===== src/rtl/cic_iq_decimator.sv =====
// Cascaded-integrator-comb decimator for a complex I/Q stream, R = 2**RL.
// Each decimated complex sample leaves as two adjacent one-cycle strobes:
// I first (out_q_nI=0), then Q (out_q_nI=1).
//
// Ports:
//   clk        clock, rising edge
//   reset_n    asynchronous active-low reset
//   in_valid   input I/Q pair valid (at most one per clk)
//   in_i/in_q  input samples, ISZ-bit two's complement
//   phase_clr  synchronous restart of the decimation phase counter
//   out_valid  output word strobe
//   out_q_nI   0: out carries I, 1: out carries Q
//   out        OSZ-bit rounded, saturated output word
module cic_iq_decimator #(
    parameter int unsigned ISZ = 12,
    parameter int unsigned OSZ = 16,
    parameter int unsigned N   = 3,
    parameter int unsigned RL  = 3
) (
    input  logic           clk,
    input  logic           reset_n,
    input  logic           in_valid,
    input  logic [ISZ-1:0] in_i,
    input  logic [ISZ-1:0] in_q,
    input  logic           phase_clr,
    output logic           out_valid,
    output logic           out_q_nI,
    output logic [OSZ-1:0] out
);

    localparam int unsigned GROW = N * RL;
    localparam int unsigned W    = ISZ + GROW;

    typedef enum logic [1:0] {
        S_IDLE,
        S_OUT_I,
        S_OUT_Q
    } state_t;

    logic [RL-1:0]  phase;
    logic           tick_c;
    // v[0] set on the tick edge; v[k] enables comb stage k; v[N+1] launches the I strobe
    logic [N+1:0]   v;

    logic [W-1:0]   integ_i [N];
    logic [W-1:0]   integ_q [N];
    logic [W-1:0]   comb_i  [N+1];
    logic [W-1:0]   comb_q  [N+1];
    logic [W-1:0]   dly_i   [N];
    logic [W-1:0]   dly_q   [N];

    logic [OSZ-1:0] sc_i_c;
    logic [OSZ-1:0] sc_q_c;
    logic [OSZ-1:0] q_hold;

    state_t         state_q;
    state_t         state_d;
    logic           out_valid_d;
    logic           out_q_nI_d;
    logic [OSZ-1:0] out_d;
    logic [OSZ-1:0] q_hold_d;

    // A tick is the input accepted with phase == R-1, unless phase_clr suppresses it
    assign tick_c = in_valid && !phase_clr && (&phase);

    // Phase counter and tick pipeline
    always_ff @(posedge clk or negedge reset_n) begin
        if (!reset_n) begin
            phase <= '0;
            v     <= '0;
        end else begin
            if (phase_clr) begin
                phase <= '0;
            end else if (in_valid) begin
                phase <= phase + RL'(1);
            end
            v <= {v[N:0], tick_c};
        end
    end

    // Integrators: wrap modulo 2**W by design, each stage fed by the previous stage's register
    always_ff @(posedge clk or negedge reset_n) begin
        if (!reset_n) begin
            for (int k = 0; k < int'(N); k++) begin
                integ_i[k] <= '0;
                integ_q[k] <= '0;
            end
        end else if (in_valid) begin
            integ_i[0] <= integ_i[0] + W'($signed(in_i));
            integ_q[0] <= integ_q[0] + W'($signed(in_q));
            for (int k = 1; k < int'(N); k++) begin
                integ_i[k] <= integ_i[k] + integ_i[k-1];
                integ_q[k] <= integ_q[k] + integ_q[k-1];
            end
        end
    end

    // Comb pipeline: snapshot at tick+1, stage k at tick+1+k, differential delay of one
    always_ff @(posedge clk or negedge reset_n) begin
        if (!reset_n) begin
            for (int k = 0; k <= int'(N); k++) begin
                comb_i[k] <= '0;
                comb_q[k] <= '0;
            end
            for (int k = 0; k < int'(N); k++) begin
                dly_i[k] <= '0;
                dly_q[k] <= '0;
            end
        end else begin
            if (v[0]) begin
                comb_i[0] <= integ_i[N-1];
                comb_q[0] <= integ_q[N-1];
            end
            for (int k = 1; k <= int'(N); k++) begin
                if (v[k]) begin
                    comb_i[k]  <= comb_i[k-1] - dly_i[k-1];
                    comb_q[k]  <= comb_q[k-1] - dly_q[k-1];
                    dly_i[k-1] <= comb_i[k-1];
                    dly_q[k-1] <= comb_q[k-1];
                end
            end
        end
    end

    // Output scaling: round-half-up shift down with saturation, or plain left shift when narrow
    if (W > OSZ) begin : g_shr
        localparam int unsigned SH = W - OSZ;
        localparam int unsigned WX = W + 1;
        localparam logic signed [WX-1:0] SMAX = WX'((2 ** (OSZ - 1)) - 1);
        localparam logic signed [WX-1:0] SMIN = WX'(-(2 ** (OSZ - 1)));

        function automatic logic [OSZ-1:0] scale(input logic [W-1:0] c);
            logic signed [WX-1:0] sum;
            logic signed [WX-1:0] shr;
            sum = $signed({c[W-1], c}) + $signed(WX'(1) << (SH - 1));
            shr = sum >>> SH;
            if (shr > SMAX) begin
                scale = OSZ'(SMAX);
            end else if (shr < SMIN) begin
                scale = OSZ'(SMIN);
            end else begin
                scale = OSZ'(shr);
            end
        endfunction

        assign sc_i_c = scale(comb_i[N]);
        assign sc_q_c = scale(comb_q[N]);
    end else begin : g_shl
        assign sc_i_c = OSZ'($signed(comb_i[N])) << (OSZ - W);
        assign sc_q_c = OSZ'($signed(comb_q[N])) << (OSZ - W);
    end

    // Serializer state register and output registers
    always_ff @(posedge clk or negedge reset_n) begin
        if (!reset_n) begin
            state_q   <= S_IDLE;
            out_valid <= 1'b0;
            out_q_nI  <= 1'b0;
            out       <= '0;
            q_hold    <= '0;
        end else begin
            state_q   <= state_d;
            out_valid <= out_valid_d;
            out_q_nI  <= out_q_nI_d;
            out       <= out_d;
            q_hold    <= q_hold_d;
        end
    end

    // Serializer next state: Q is captured with I so a following tick cannot disturb it
    always_comb begin
        state_d     = S_IDLE;
        out_valid_d = 1'b0;
        out_q_nI_d  = out_q_nI;
        out_d       = out;
        q_hold_d    = q_hold;
        if (v[N+1]) begin
            state_d     = S_OUT_I;
            out_valid_d = 1'b1;
            out_q_nI_d  = 1'b0;
            out_d       = sc_i_c;
            q_hold_d    = sc_q_c;
        end else if (state_q == S_OUT_I) begin
            state_d     = S_OUT_Q;
            out_valid_d = 1'b1;
            out_q_nI_d  = 1'b1;
            out_d       = q_hold;
        end
    end

endmodule

===== config.mk =====
export PLATFORM = ihp-sg13g2
export DESIGN_NAME = cic_iq_decimator
export DESIGN_NICKNAME = d
export VERILOG_FILES = /design/src/rtl/cic_iq_decimator.sv
export SDC_FILE = /design/constraint.sdc
export NUM_CORES = 1
export LEC_CHECK = 0
export BUFFER_PORTS_ARGS = -buffer_cell sg13g2_buf_4
export CORE_ASPECT_RATIO = 0.7
export CORE_MARGIN = 17
export CORE_UTILIZATION = 65
export CTS_BUF_LIST = sg13g2_buf_8
export CTS_CLUSTER_SIZE = 8
export DETAILED_ROUTE_END_ITERATION = 12
export GPL_TIMING_DRIVEN = 0
export PLACE_DENSITY = 0.85
export SLEW_MARGIN = 20
export SYNTH_ARGS = -nofsm -noshare
export SYNTH_HDL_FRONTEND = slang
export SYNTH_SLANG_ARGS = --single-unit

===== constraint.sdc =====
create_clock -name clk -period 6.7 [get_ports clk]
set_input_delay 0.67 -clock clk [delete_from_list [all_inputs] [get_ports clk]]
set_output_delay 0.67 -clock clk [all_outputs]
set_load 0.01 [all_outputs]

=== Word level (Yosys, flattened, before mapping) ===
Cells that the tools add are included.

* $add $sub $neg: 15
* Multipliers: 0
* Divide/modulo/power cells: 0
* Order comparisons: 4
* Eq/ne operators: 1
* Shift-type cells: 0
* Mux-type cells: 14
* Bitwise logic cells: 0
* Reduce and logical (&&, ||, !) cells: 6

{| class="wikitable"
|+ Operator list
! cell !! number
|-
| $add A21 B21 Y21 || 6
|-
| $sub A21 B21 Y21 || 6
|-
| $mux W16 || 6
|-
| $add A21 B6 Y22 const B || 2
|-
| $gt A17 B16 Y1 const B || 2
|-
| $lt A17 B16 Y1 const B || 2
|-
| $mux W3 || 2
|-
| $mux W1 || 4
|-
| $mux W2 || 2
|-
| $reduce_bool A2 Y1 || 2
|-
| $add A3 B1 Y3 const B || 1
|-
| $reduce_and A3 Y1 || 1
|-
| $eq A2 B1 Y1 const B || 1
|-
| $logic_and A1 B1 Y1 || 2
|-
| $logic_not A1 Y1 || 1
|}

* Register bits after elaboration: 464
* Latch bits: 0
* RAM bits: 0
* Memory bits (read-only): 0
* Input bits: 28
* Output and inout bits: 18
* Logic and storage cells: 67
* Memories: 0

=== Longest topological paths before layout ===
Gate-level depths: netlist of the first run.

* Depth in word-level cells: 5
* Depth in mapped cells: 19
* Mapped depth without buffers: 15

=== Worst setup path after synthesis of the first run ===
Ideal clock, no wire load.

* Kind: input to register
* Start: input port in_q[0]
* End: register integ_q[59] (netlist name)
* Setup time: 0.122 ns
* Data arrival time: 2.524 ns
* Required time: 6.578 ns
* Setup slack: 4.054 ns
* Stages: 17
* Path buffers: 2
* Path through: a22oi_1 -> nor3_2 -> nor3_1 -> o21ai_1 -> o21ai_1 -> and3_2 -> o21ai_1 -> a221oi_1 -> nor4_2 -> nor3_1 -> a21o_2 -> buf_8 -> and2_2 -> buf_8 -> nand4_1 -> nor2b_1 -> xnor2_1

* Word-level cells in the longest chain between the ends: 1

{| class="wikitable"
|+ Ends and longest elaborated chain
! item !! RTL line !! source
|-
| start, declared || 24 || <nowiki>input logic [ISZ-1:0] in_q,</nowiki>
|-
| $add A21 B21 Y21 || 90 || <nowiki>integ_q[0] <= integ_q[0] + W'($signed(in_q));</nowiki>
|-
| end signal, assigned by index || 93 || <nowiki>integ_q[k] <= integ_q[k] + integ_q[k-1];</nowiki>
|-
| end, declared || 46 || <nowiki>logic [W-1:0] integ_q [N];</nowiki>
|}

No other way between the ends.
A chain may end at the register's enable or synchronous reset.

=== Worst setup path in the final report of the first run ===
* Start: register comb_i[63] (netlist name)
* End: register comb_i[62] (netlist name)

* Word-level cells in the longest chain between the ends: 1

{| class="wikitable"
|+ Ends and longest elaborated chain
! item !! RTL line !! source
|-
| start, declared || 47 || <nowiki>logic [W-1:0] comb_i [N+1];</nowiki>
|-
| start signal, assigned by index || 116 || <nowiki>comb_i[k] <= comb_i[k-1] - dly_i[k-1];</nowiki>
|-
| $sub A21 B21 Y21 || 116 ||
|}

No other way between the ends.

==> results of run 1 <==
==> routing by layer <==
layer   vias to the layer above  global-route usage
Metal5                        -             0.00147
Metal4                       15             0.00165
Metal3                      704               0.203
Metal2                    10400               0.300
Metal1                    11500                   -
==> synthesized netlist by cell type (87+ instances only) <==
library cell and count:
a21oi_1 222, xnor2_1 329, nor2_1 268, dfrbpq_1 456, o21ai_1 212, mux2_1 174
inv_1 119, xor2_1 87, nand2b_1 111, nor2b_1 94, buf_1 341, nand2_1 319
==> placed cells by master (no fill, tap or decap), drive strengths merged <==
cell	synthesis	routed
buf	386	675
dfrbpq	456	456
xnor2	329	329
nand2	321	321
nor2	270	270
a21oi	223	223
o21ai	212	212
mux2	174	174
inv	121	121
nand2b	111	111
nor2b	94	94
xor2	87	87
and2	69	69
nand3	58	58
nor3	48	48
a221oi	43	43
or2	42	42
a22oi	39	39
a21o	37	37
nand4	29	29
and3	25	25
nor4	24	24
nand3b	19	19
or3	11	11
or4	5	5
and4	5	5
==> through the flow <==
| step | instance area (um^2) | setup WS (ns) | utilization | instances | power (uW) |
|---|---|---|---|---|---|
| floorplan | 50500 | 4.05 | - | 3238 | 6580 |
| global placement | 51100 | 2.77 | 0.666 | 3278 | 6940 |
| detailed placement | 52300 | 3.69 | 0.682 | 3446 | 7140 |
| CTS | 54200 | 3.89 | 0.707 | 3527 | 8720 |
| global route | 54200 | 3.56 | 0.707 | 3527 | 9150 |
| finish | 54200 | 3.84 | 0.707 | 3527 | 8770 |
==> critical path, stage by stage, from the launching register on <==
cell      delay, ns
dfrbpq_1       0.20
nand2b_1       0.15
nand2_1        0.08
a21oi_1        0.12
o21ai_1        0.20
o21ai_1        0.13
buf_1          0.14
a221oi_1       0.25
nor3_1         0.09
or4_1          0.25
buf_1          0.14
a21o_1         0.14
nand3_1        0.07
a21o_1         0.12
buf_1          0.11
a221oi_1       0.12
nor2b_1        0.16
nand4_1        0.17
nand3_1        0.08
==> cells by family after synthesis <==
group | share of synthesized area
multiplexers | 0.0625
flip-flops | 0.442
AO/OA/AOI/OAI | 0.108
XOR/XNOR | 0.120
buffers and inverters | 0.0771
AND/OR/NAND/NOR | 0.190
==> area by class of cell <==
cell class                 count  area [um^2]  share of cell area
multi-input combinational   2275        24300               0.448
buffer                       386         3230              0.0595
timing repair buffer         208         1800              0.0332
sequential                   456        22300               0.412
clock buffer                  81         1910              0.0352
inverter                     121          666              0.0123
==> worst paths after layout <==
check / to / slack, ns / cells after the start / from
max reg2reg: comb_i[62] / 3.84 / 18 / comb_i[63]
min reg2reg: v[4] / 0.21 / 0 / v[3]
max: comb_i[62] / 3.84 / 18 / comb_i[63]
max in group asynchronous: comb_q[44] / 5.11 / 6 / reset_n
min in group asynchronous: integ_i[8] / 0.95 / 3 / reset_n
min: v[4] / 0.21 / 0 / v[3]
==> state kept, by name, summed over array words and instances, names as in the netlist, 16 cells and up <==
signal and cells:
integ_i 63, q_hold 16, integ_q 63, comb_q 80, dly_i 63, dly_q 63, comb_i 80, out 16
==> power by group <==
group | total [uW] | switching [uW] | internal, uW
clock | 1600 | 707 | 889
combinational | 2800 | 1540 | 1260
sequential | 4370 | 87.1 | 4280
total | 8770 | 2340 | 6430
==> metrics.csv, run 1 <==
metric,value,unit
outcome,"finished, violations left",
failed_checks,max-fanout violations,
synth_area_per_cell,15.6,um^2
critical_path_class,reg2reg,
power_density,162,nW/um^2
critPathLaunchType,register,
nNetsFinal,3550,
finalSetupTns,0,ns
core_area,76700,um^2
globalRouteOverflowTotal,0,
antenna_cells,0,
critical_path_required,6.91,ns
yosys_warnings,1,
setup_viol_count_final,0,
grt_pass1_vias,22500,
vdd.ir_drop.worst,9.00,mV
wire_per_inst,26.9,um
finalCritPeriodShare,0.427,
drive_gt1_frac,0.0522,
clkTransAtPathRegs,0.04,ns
fp.dieW,367,um
antenna_found_initial,0,
wl_metal3,42500,um
cts-root-buf,buf_8,
cts_setup_buffers,0,
area_growth,7.35,%
wl,94800,um
synthTopCellsByArea,"dfrbpq_1 (44%), xnor2_1 (9.5%), mux2_1 (6.3%), buf_1 (4.9%), nand2_1 (4.6%)",
postCtsResizedCells,0,
initial_utilization,0.658,
worst_ep_arrival_time,3.07,ns
synth_top_area_frac,0.442,
fp-row-count,61,
synth_top_area_cell,dfrbpq_1,
holdBufCountCts,0,
drv_cap,0,
holdCritPathClass,reg2reg,
cp-end-kind,register,
drv_fanout,1,
fillerInstances,3386,
dieArea,98100,um^2
top_layer_used,Metal5,
ant_nets,0,
synth_seq_cells,456,
synth_nets,3266,
synthCells,3238,
yosys_most_used_dff,dfrbpq_1,
wl_metal2,48700,um
period_needed,2.86,ns
yosysUniqueCellTypes,42,
rsz0062_at_grt,no,
dp_hpwl,73500,um
grt_max_degree,17,
design.portCount,46,
cts_tree,built,
route.detailed.drc,0,
cts_made_buffers,74,
crit_fanout,5,
dr.pass1.iters,5,
grt_pass1_wl,151000,um
max_slew_margin,0.850,
port_buffers,40,
ctsHtreeMaxLevel,4,
vias_per_cell,6.41,
finalHoldViolations,0,
wl_metal4,3310,um
power.leakage,1.76,uW
ys_seq_area_frac,0.442,
fmax,350,MHz
clkSinkCount,456,
holdWs,0.206,ns
dr.first_iter.drc_count,1438,
worst_pin_slew,0.377,ns
routed-via-count,22600,
clock_latency,0.35,ns
synth.cell_area,50500,um^2
drv_slew,0,
grt_use_total,0.124,
gp_congestion,0.455,
clock_skew,0.0126,ns
die_h,267,um
taps,0,
cts_max_path_buffers,3,
Note: power is estimated with default switching activity, not from simulation.
==> inputs of run 2 (changes only) <==
--- a/config.mk
+++ b/config.mk
@@ -5,15 +5,16 @@
 export SDC_FILE = /design/constraint.sdc
 export NUM_CORES = 1
 export LEC_CHECK = 0
+export ABC_AREA = 1
 export BUFFER_PORTS_ARGS = -buffer_cell sg13g2_buf_4
 export CORE_ASPECT_RATIO = 0.7
 export CORE_MARGIN = 17
-export CORE_UTILIZATION = 65
+export CORE_UTILIZATION = 64
 export CTS_BUF_LIST = sg13g2_buf_8
 export CTS_CLUSTER_SIZE = 8
 export DETAILED_ROUTE_END_ITERATION = 12
 export GPL_TIMING_DRIVEN = 0
-export PLACE_DENSITY = 0.85
+export PLACE_DENSITY = 0.84
 export SLEW_MARGIN = 20
 export SYNTH_ARGS = -nofsm -noshare
 export SYNTH_HDL_FRONTEND = slang
==> constraint.sdc (replaced) <==
create_clock -name clk -period 2.7 [get_ports clk]
set_input_delay 0.27 -clock clk [delete_from_list [all_inputs] [get_ports clk]]
set_output_delay 0.27 -clock clk [all_outputs]
set_load 0.01 [all_outputs]
==> metrics.csv, run 2 <==
metric,value,unit,change
clkSinkCount,456,,unchanged
grt_pass1_wl,153000,um,+0.97%
finalCritPeriodShare,0.934,,+0.507
failed_checks,max-fanout violations,,
max_slew_margin,0.856,,+0.00585
slowest_delay,0.21,ns,-0.04 ns
synth_compound_area_frac,0.124,,+0.0152
drv_fanout,1,,unchanged
final_common_cell,nand2_1,,
crit_fanout,8,,+3
antenna_cells,0,,unchanged
cp-end-kind,register,,
reg2reg_slack,0.18,ns,-3.66 ns
vdd.ir_drop.worst,14.5,mV,+61%
fp.dieW,368,um,+0.35%
dp_hpwl,74600,um,+1.6%
finalSetupTns,0,ns,unchanged
ctsHtreeMaxLevel,4,,unchanged
wl_metal4,2060,um,-38%
synth_seq_cells,456,,unchanged
holdCritPathClass,in2reg,,
wl,95000,um,+0.27%
cts_made_buffers,74,,unchanged
synth_comb_area_leader,simple AND/OR/NAND/NOR gates,,
clkTransAtPathRegs,0.04,ns,about the same
routed-via-count,23700,,+4.9%
synthCells,3717,,+15%
yosys_warnings,1,,unchanged
critical_path_required,2.91,ns,-4.00 ns
period_needed,2.52,ns,-0.337 ns
finalHoldViolations,0,,unchanged
holdWs,0.0665,ns,-0.140 ns
wl_metal2,44500,um,-8.5%
area_growth,7.72,%,
fillerInstances,3751,,+11%
power.leakage,1.73,uW,-1.5%
synth_top_area_cell,dfrbpq_1,,
final_cells,4025,,+14%
core_area,77000,um^2,+0.43%
cts_tree,built,,
setup_viol_count_final,0,,unchanged
synth.cell_area,50100,um^2,-0.77%
layout_common_cells,"nand2_1 (712), dfrbpq_1 (456), nor2_1 (431)",,
synthTopCellsByArea,"dfrbpq_1 (45%), nand2_1 (10%), a21oi_1 (6.6%), nor2_1 (6.2%), xnor2_1 (4.4%)",,
critical_path_class,reg2reg,,
path_common_cell,nor2_2,,
seq_area,22300,um^2,unchanged
clock_latency,0.35,ns,about the same
port_buffers,42,,+5.0%
die_h,268,um,+0.34%
synth_area_per_cell,13.5,um^2,-14%
grt_use_total,0.125,,about the same
yosysUniqueCellTypes,34,,-19%
drv_cap,0,,unchanged
clock_skew,0.0150,ns,+0.00240 ns
grt_pass1_vias,24500,,+8.8%
dr.pass1.iters,5,,unchanged
drive_gt1_frac,0.0790,,+0.0268
globalRouteOverflowTotal,0,,unchanged
fp-row-count,61,,unchanged
critPathLaunchType,register,,
ant_nets,0,,unchanged
holdBufCountCts,0,,unchanged
post-synth-top-count-cell,nand2_1,,
reg.largest.list,"comb_i (80), comb_q (80)",,
synthMuxAreaShare,0.00362,,-0.0589
power_density,392,nW/um^2,+140%
fmax,397,MHz,+13%
initial_utilization,0.651,,-0.00790
multiInputGateArea,23500,um^2,-3.2%
rsz0062_at_grt,no,,
vias_per_cell,5.90,,-8.1%
slowest_stage,dfrbpq_1,,
worst_pin_slew,0.362,ns,-0.0147 ns
synthSimpleGateAreaFrac,0.280,,+0.0894
design.portCount,46,,unchanged
synth_xor_area_frac,0.0623,,-0.0573
outcome,"finished, violations left",,
cts_max_path_buffers,3,,unchanged
place_inst,3937,,+14%
dieArea,98800,um^2,+0.69%
ys_seq_area_frac,0.446,,+0.00345
cts-root-buf,buf_8,,
synth_nets,3745,,+15%
wl_metal3,48300,um,+14%
grt_max_degree,17,,unchanged
route.detailed.drc,0,,unchanged
wire_per_inst,23.6,um,-12%
taps,0,,unchanged
yosys_most_used_dff,dfrbpq_1,,
drv_slew,0,,unchanged
dr.first_iter.drc_count,1078,,-25%
gp_congestion,0.459,,+0.81%
antenna_found_initial,0,,unchanged
nNetsFinal,4048,,+14%
synth_top_area_frac,0.446,,+0.00345
worst_ep_arrival_time,2.73,ns,-0.34 ns
synthTopCellsByCount,"nand2_1 (712), dfrbpq_1 (456), nor2_1 (431)",,
-- run 2: cell families after synthesis --
family                 count (synthesis)
AND/OR/NAND/NOR                     1737
AO/OA/AOI/OAI                        664
buffers and inverters                635
flip-flops                           456
XOR/XNOR                             215
multiplexers                          10
-- run 2: final timing paths --
kind	cells past startpoint	start	to
max	28	comb_i[5]	out[7]
min in group asynchronous	2	reset_n	integ_i[36]
max in group asynchronous	6	reset_n	q_hold[0]
max reg2reg	28	comb_i[5]	out[7]
min reg2reg	0	v[2]	v[3]
min	2	phase_clr	phase[2]
-- run 2: critical path, delay by kind of cell (launching register included) --
kind	cells	cell delay [ns]
flip-flops	1	0.21
AO/OA/AOI/OAI	4	0.41
buffers and inverters	10	0.61
AND/OR/NAND/NOR	14	1.15
-- run 2: area by class of cell --
class | instances | area share
Multi-Input combinational cell | 2626 | 0.435
Buffer | 212 | 0.0354
Inverter | 423 | 0.0437
Clock buffer | 81 | 0.0354
Timing Repair Buffer | 227 | 0.0363
Sequential cell | 456 | 0.414
-- run 2: metrics by stage --
step	util	total power, uW	setup WS, ns	area, um^2
after floorplan	-	15900	0.676	50100
after global placement	0.658	16900	-0.868	50700
after detailed placement	0.675	17100	0.168	52000
after CTS	0.700	21000	0.137	53900
after global routing	0.701	22200	0.0210	54000
final	0.701	21100	0.179	54000
-- run 2: routing by layer --
metal	share of wire	GRT usage	vias up
Metal5	0.0018	0.000581	-
Metal4	0.022	0.000171	10
Metal2	0.47	0.269	10700
Metal1	-	-	12700
Metal3	0.51	0.231	407
-- run 2: power by group --
part	switching (uW)	internal, uW
Combinational	3690	2640
Clock	1770	2210
Sequential	386	10400
-- run 2: repair_timing --
| action | in CTS | in global routing |
|---|---|---|
| setup buffers | 0 | 7 |
| gates resized for setup | 0 | 2 |
| setup endpoints to repair | 0 | 8 |
==> inputs of run 3 (changes only) <==
--- a/config.mk
+++ b/config.mk
@@ -7,14 +7,14 @@
 export LEC_CHECK = 0
 export ABC_AREA = 1
 export BUFFER_PORTS_ARGS = -buffer_cell sg13g2_buf_4
-export CORE_ASPECT_RATIO = 0.7
+export CORE_ASPECT_RATIO = 0.6
 export CORE_MARGIN = 17
 export CORE_UTILIZATION = 64
 export CTS_BUF_LIST = sg13g2_buf_8
 export CTS_CLUSTER_SIZE = 8
 export DETAILED_ROUTE_END_ITERATION = 12
 export GPL_TIMING_DRIVEN = 0
-export PLACE_DENSITY = 0.84
+export PLACE_DENSITY_LB_ADDON = 0.05
 export SLEW_MARGIN = 20
 export SYNTH_ARGS = -nofsm -noshare
 export SYNTH_HDL_FRONTEND = slang
==> metrics.csv, run 3 (synthesis results as in run 2) <==
metric,value,unit,change
outcome,"finished, violations left",,
failed_checks,max-fanout violations,,
multiInputGateArea,23500,um^2,unchanged
worst_pin_slew,0.386,ns,+0.0235 ns
path_common_cell,nor2_2,,
clock_latency,0.35,ns,about the same
clock_skew,0.0149,ns,-0.0000861 ns
globalRouteOverflowTotal,0,,unchanged
hold_depth,2,,unchanged
die_h,251,um,-6.5%
min-delay-start,phase_clr,,
worst_ep_arrival_time,2.77,ns,+0.04 ns
sw_frac_of_total,0.278,,+0.00152
final_common_cell,nand2_1,,
grt_pass1_wl,159000,um,+4.0%
gp_congestion,0.460,,+0.26%
critPathLaunchType,register,,
period_needed,2.57,ns,+0.0522 ns
dr.first_iter.drc_count,1312,,+22%
wl_metal4,2390,um,+16%
clkTransAtPathRegs,0.04,ns,about the same
wl,99500,um,+4.7%
grt_use_total,0.132,,+0.00739
slowest_stage,dfrbpq_1,,
ant_nets,0,,unchanged
wl_metal2,43400,um,-2.4%
slowest_delay,0.22,ns,about the same
power_switching,5900,uW,+0.76%
critical_path_class,reg2reg,,
placed_cell_area,52000,um^2,about the same
design.portCount,46,,unchanged
power_frac_comb,0.300,,about the same
finalCritPeriodShare,0.953,,+0.0193
route.detailed.drc,0,,unchanged
design_area,54000,um^2,about the same
ctsHtreeMaxLevel,4,,unchanged
holdPathEnd,phase[2],,
fp.dieW,395,um,+7.3%
drive_gt1_frac,0.0793,,+0.000308
holdBufCountCts,0,,unchanged
crit_fanout,8,,unchanged
cts_made_buffers,74,,unchanged
r2r-start,comb_i[5],,
vdd.ir_drop.worst,22.8,mV,+57%
wire_per_inst,24.7,um,+4.8%
drv_fanout,1,,unchanged
p_clk_frac,0.189,,about the same
cp-end-kind,register,,
fp-row-count,56,,-8.2%
seqPwrFrac,0.511,,about the same
finalSetupTns,0,ns,unchanged
drv_cap,0,,unchanged
power.leakage,1.70,uW,-2.0%
cts_max_path_buffers,3,,unchanged
cts-root-buf,buf_8,,
holdWs,0.0712,ns,+0.00470 ns
clkSinkCount,456,,unchanged
internal-power,15300,uW,about the same
grt_pass1_vias,24900,,+1.6%
initial_utilization,0.656,,+0.00531
layout_common_cells,"nand2_1 (712), dfrbpq_1 (455), nor2_1 (431)",,
vias_per_cell,5.98,,+1.4%
nNetsFinal,4045,,-0.074%
setup_viol_count_final,0,,unchanged
max_slew_margin,0.846,,-0.00936
grt_max_degree,17,,unchanged
dr.pass1.iters,4,,-1
critical_path_required,2.90,ns,about the same
power_density,393,nW/um^2,+0.26%
dieArea,99100,um^2,+0.32%
dp_hpwl,80100,um,+7.4%
antenna_cells,0,,unchanged
reg2reg_slack,0.13,ns,-0.05 ns
cts_tree,built,,
fillerInstances,3708,,-1.1%
taps,0,,unchanged
wl_metal3,53500,um,+11%
core_area,76400,um^2,-0.81%
antenna_found_initial,0,,unchanged
holdCritPathClass,in2reg,,
routed-via-count,24000,,+1.3%
reg.largest.list,"comb_i (80), comb_q (80)",,
r2r_end,out[10],,
seq_area,22300,um^2,about the same
area_growth,7.67,%,about the same
port_buffers,42,,unchanged
drv_slew,0,,unchanged
fmax,389,MHz,-2.0%
reg2reg_depth,28,,unchanged
finalHoldViolations,0,,unchanged
[run 3: layer usage]
layer / vias to the layer above / global-route usage / part of all wire
Metal5: - / 0 / 0.0016
Metal3: 501 / 0.260 / 0.54
Metal2: 10900 / 0.265 / 0.44
Metal4: 20 / 0.00129 / 0.024
Metal1: 12700 / - / -
[run 3: critical path: cells and delay by family, from the launching register on]
kind / cells / cell delay [ns]
buffers and inverters: 10 / 0.64
AO/OA/AOI/OAI: 4 / 0.40
AND/OR/NAND/NOR: 14 / 1.16
flip-flops: 1 / 0.22
[run 3: how the worst max path moves through the flow]
stage	start	endpoint	slack, ns	depth (start not counted)
floorplan	comb_i[5]	out[8]	0.68	27
CTS	comb_i[4]	out[10]	0.06	28
global placement	reset_n	integ_i[49]	-0.86	1
detailed placement	comb_i[5]	out[10]	0.09	28
finish	comb_i[5]	out[10]	0.13	28
global route	comb_i[5]	out[10]	-0.02	28
[run 3: power groups by stage]
stage	registers, uW	clock network, uW	logic (uW)
final	10800	4000	6360
after global placement	11000	0	5920
after detailed placement	10900	0	6230
after global routing	10900	4250	7130
after floorplan	10800	0	5100
after CTS	10800	3990	6280
[run 3: area by class of cell]
class | count | area share
multi-input cells | 2626 | 0.436
flip-flops and latches | 456 | 0.414
inverters | 423 | 0.0437
repair buffers | 224 | 0.0358
clock buffers | 81 | 0.0354
plain buffers | 212 | 0.0354
[run 3: through the flow]
| stage | utilization | setup slack, ns | std cells | total power, uW |
|---|---|---|---|---|
| after global routing | 0.706 | -0.0159 | 4022 | 22300 |
| after global placement | 0.664 | -0.856 | 3759 | 16900 |
| final | 0.706 | 0.126 | 4022 | 21200 |
| after CTS | 0.706 | 0.0632 | 4017 | 21100 |
| after detailed placement | 0.681 | 0.0883 | 3936 | 17100 |
| after floorplan | - | 0.676 | 3717 | 15900 |
[run 3: repair_timing]
action                     CTS  global route
resized for setup            0             2
setup endpoints to repair    0             9
setup buffers                0             5
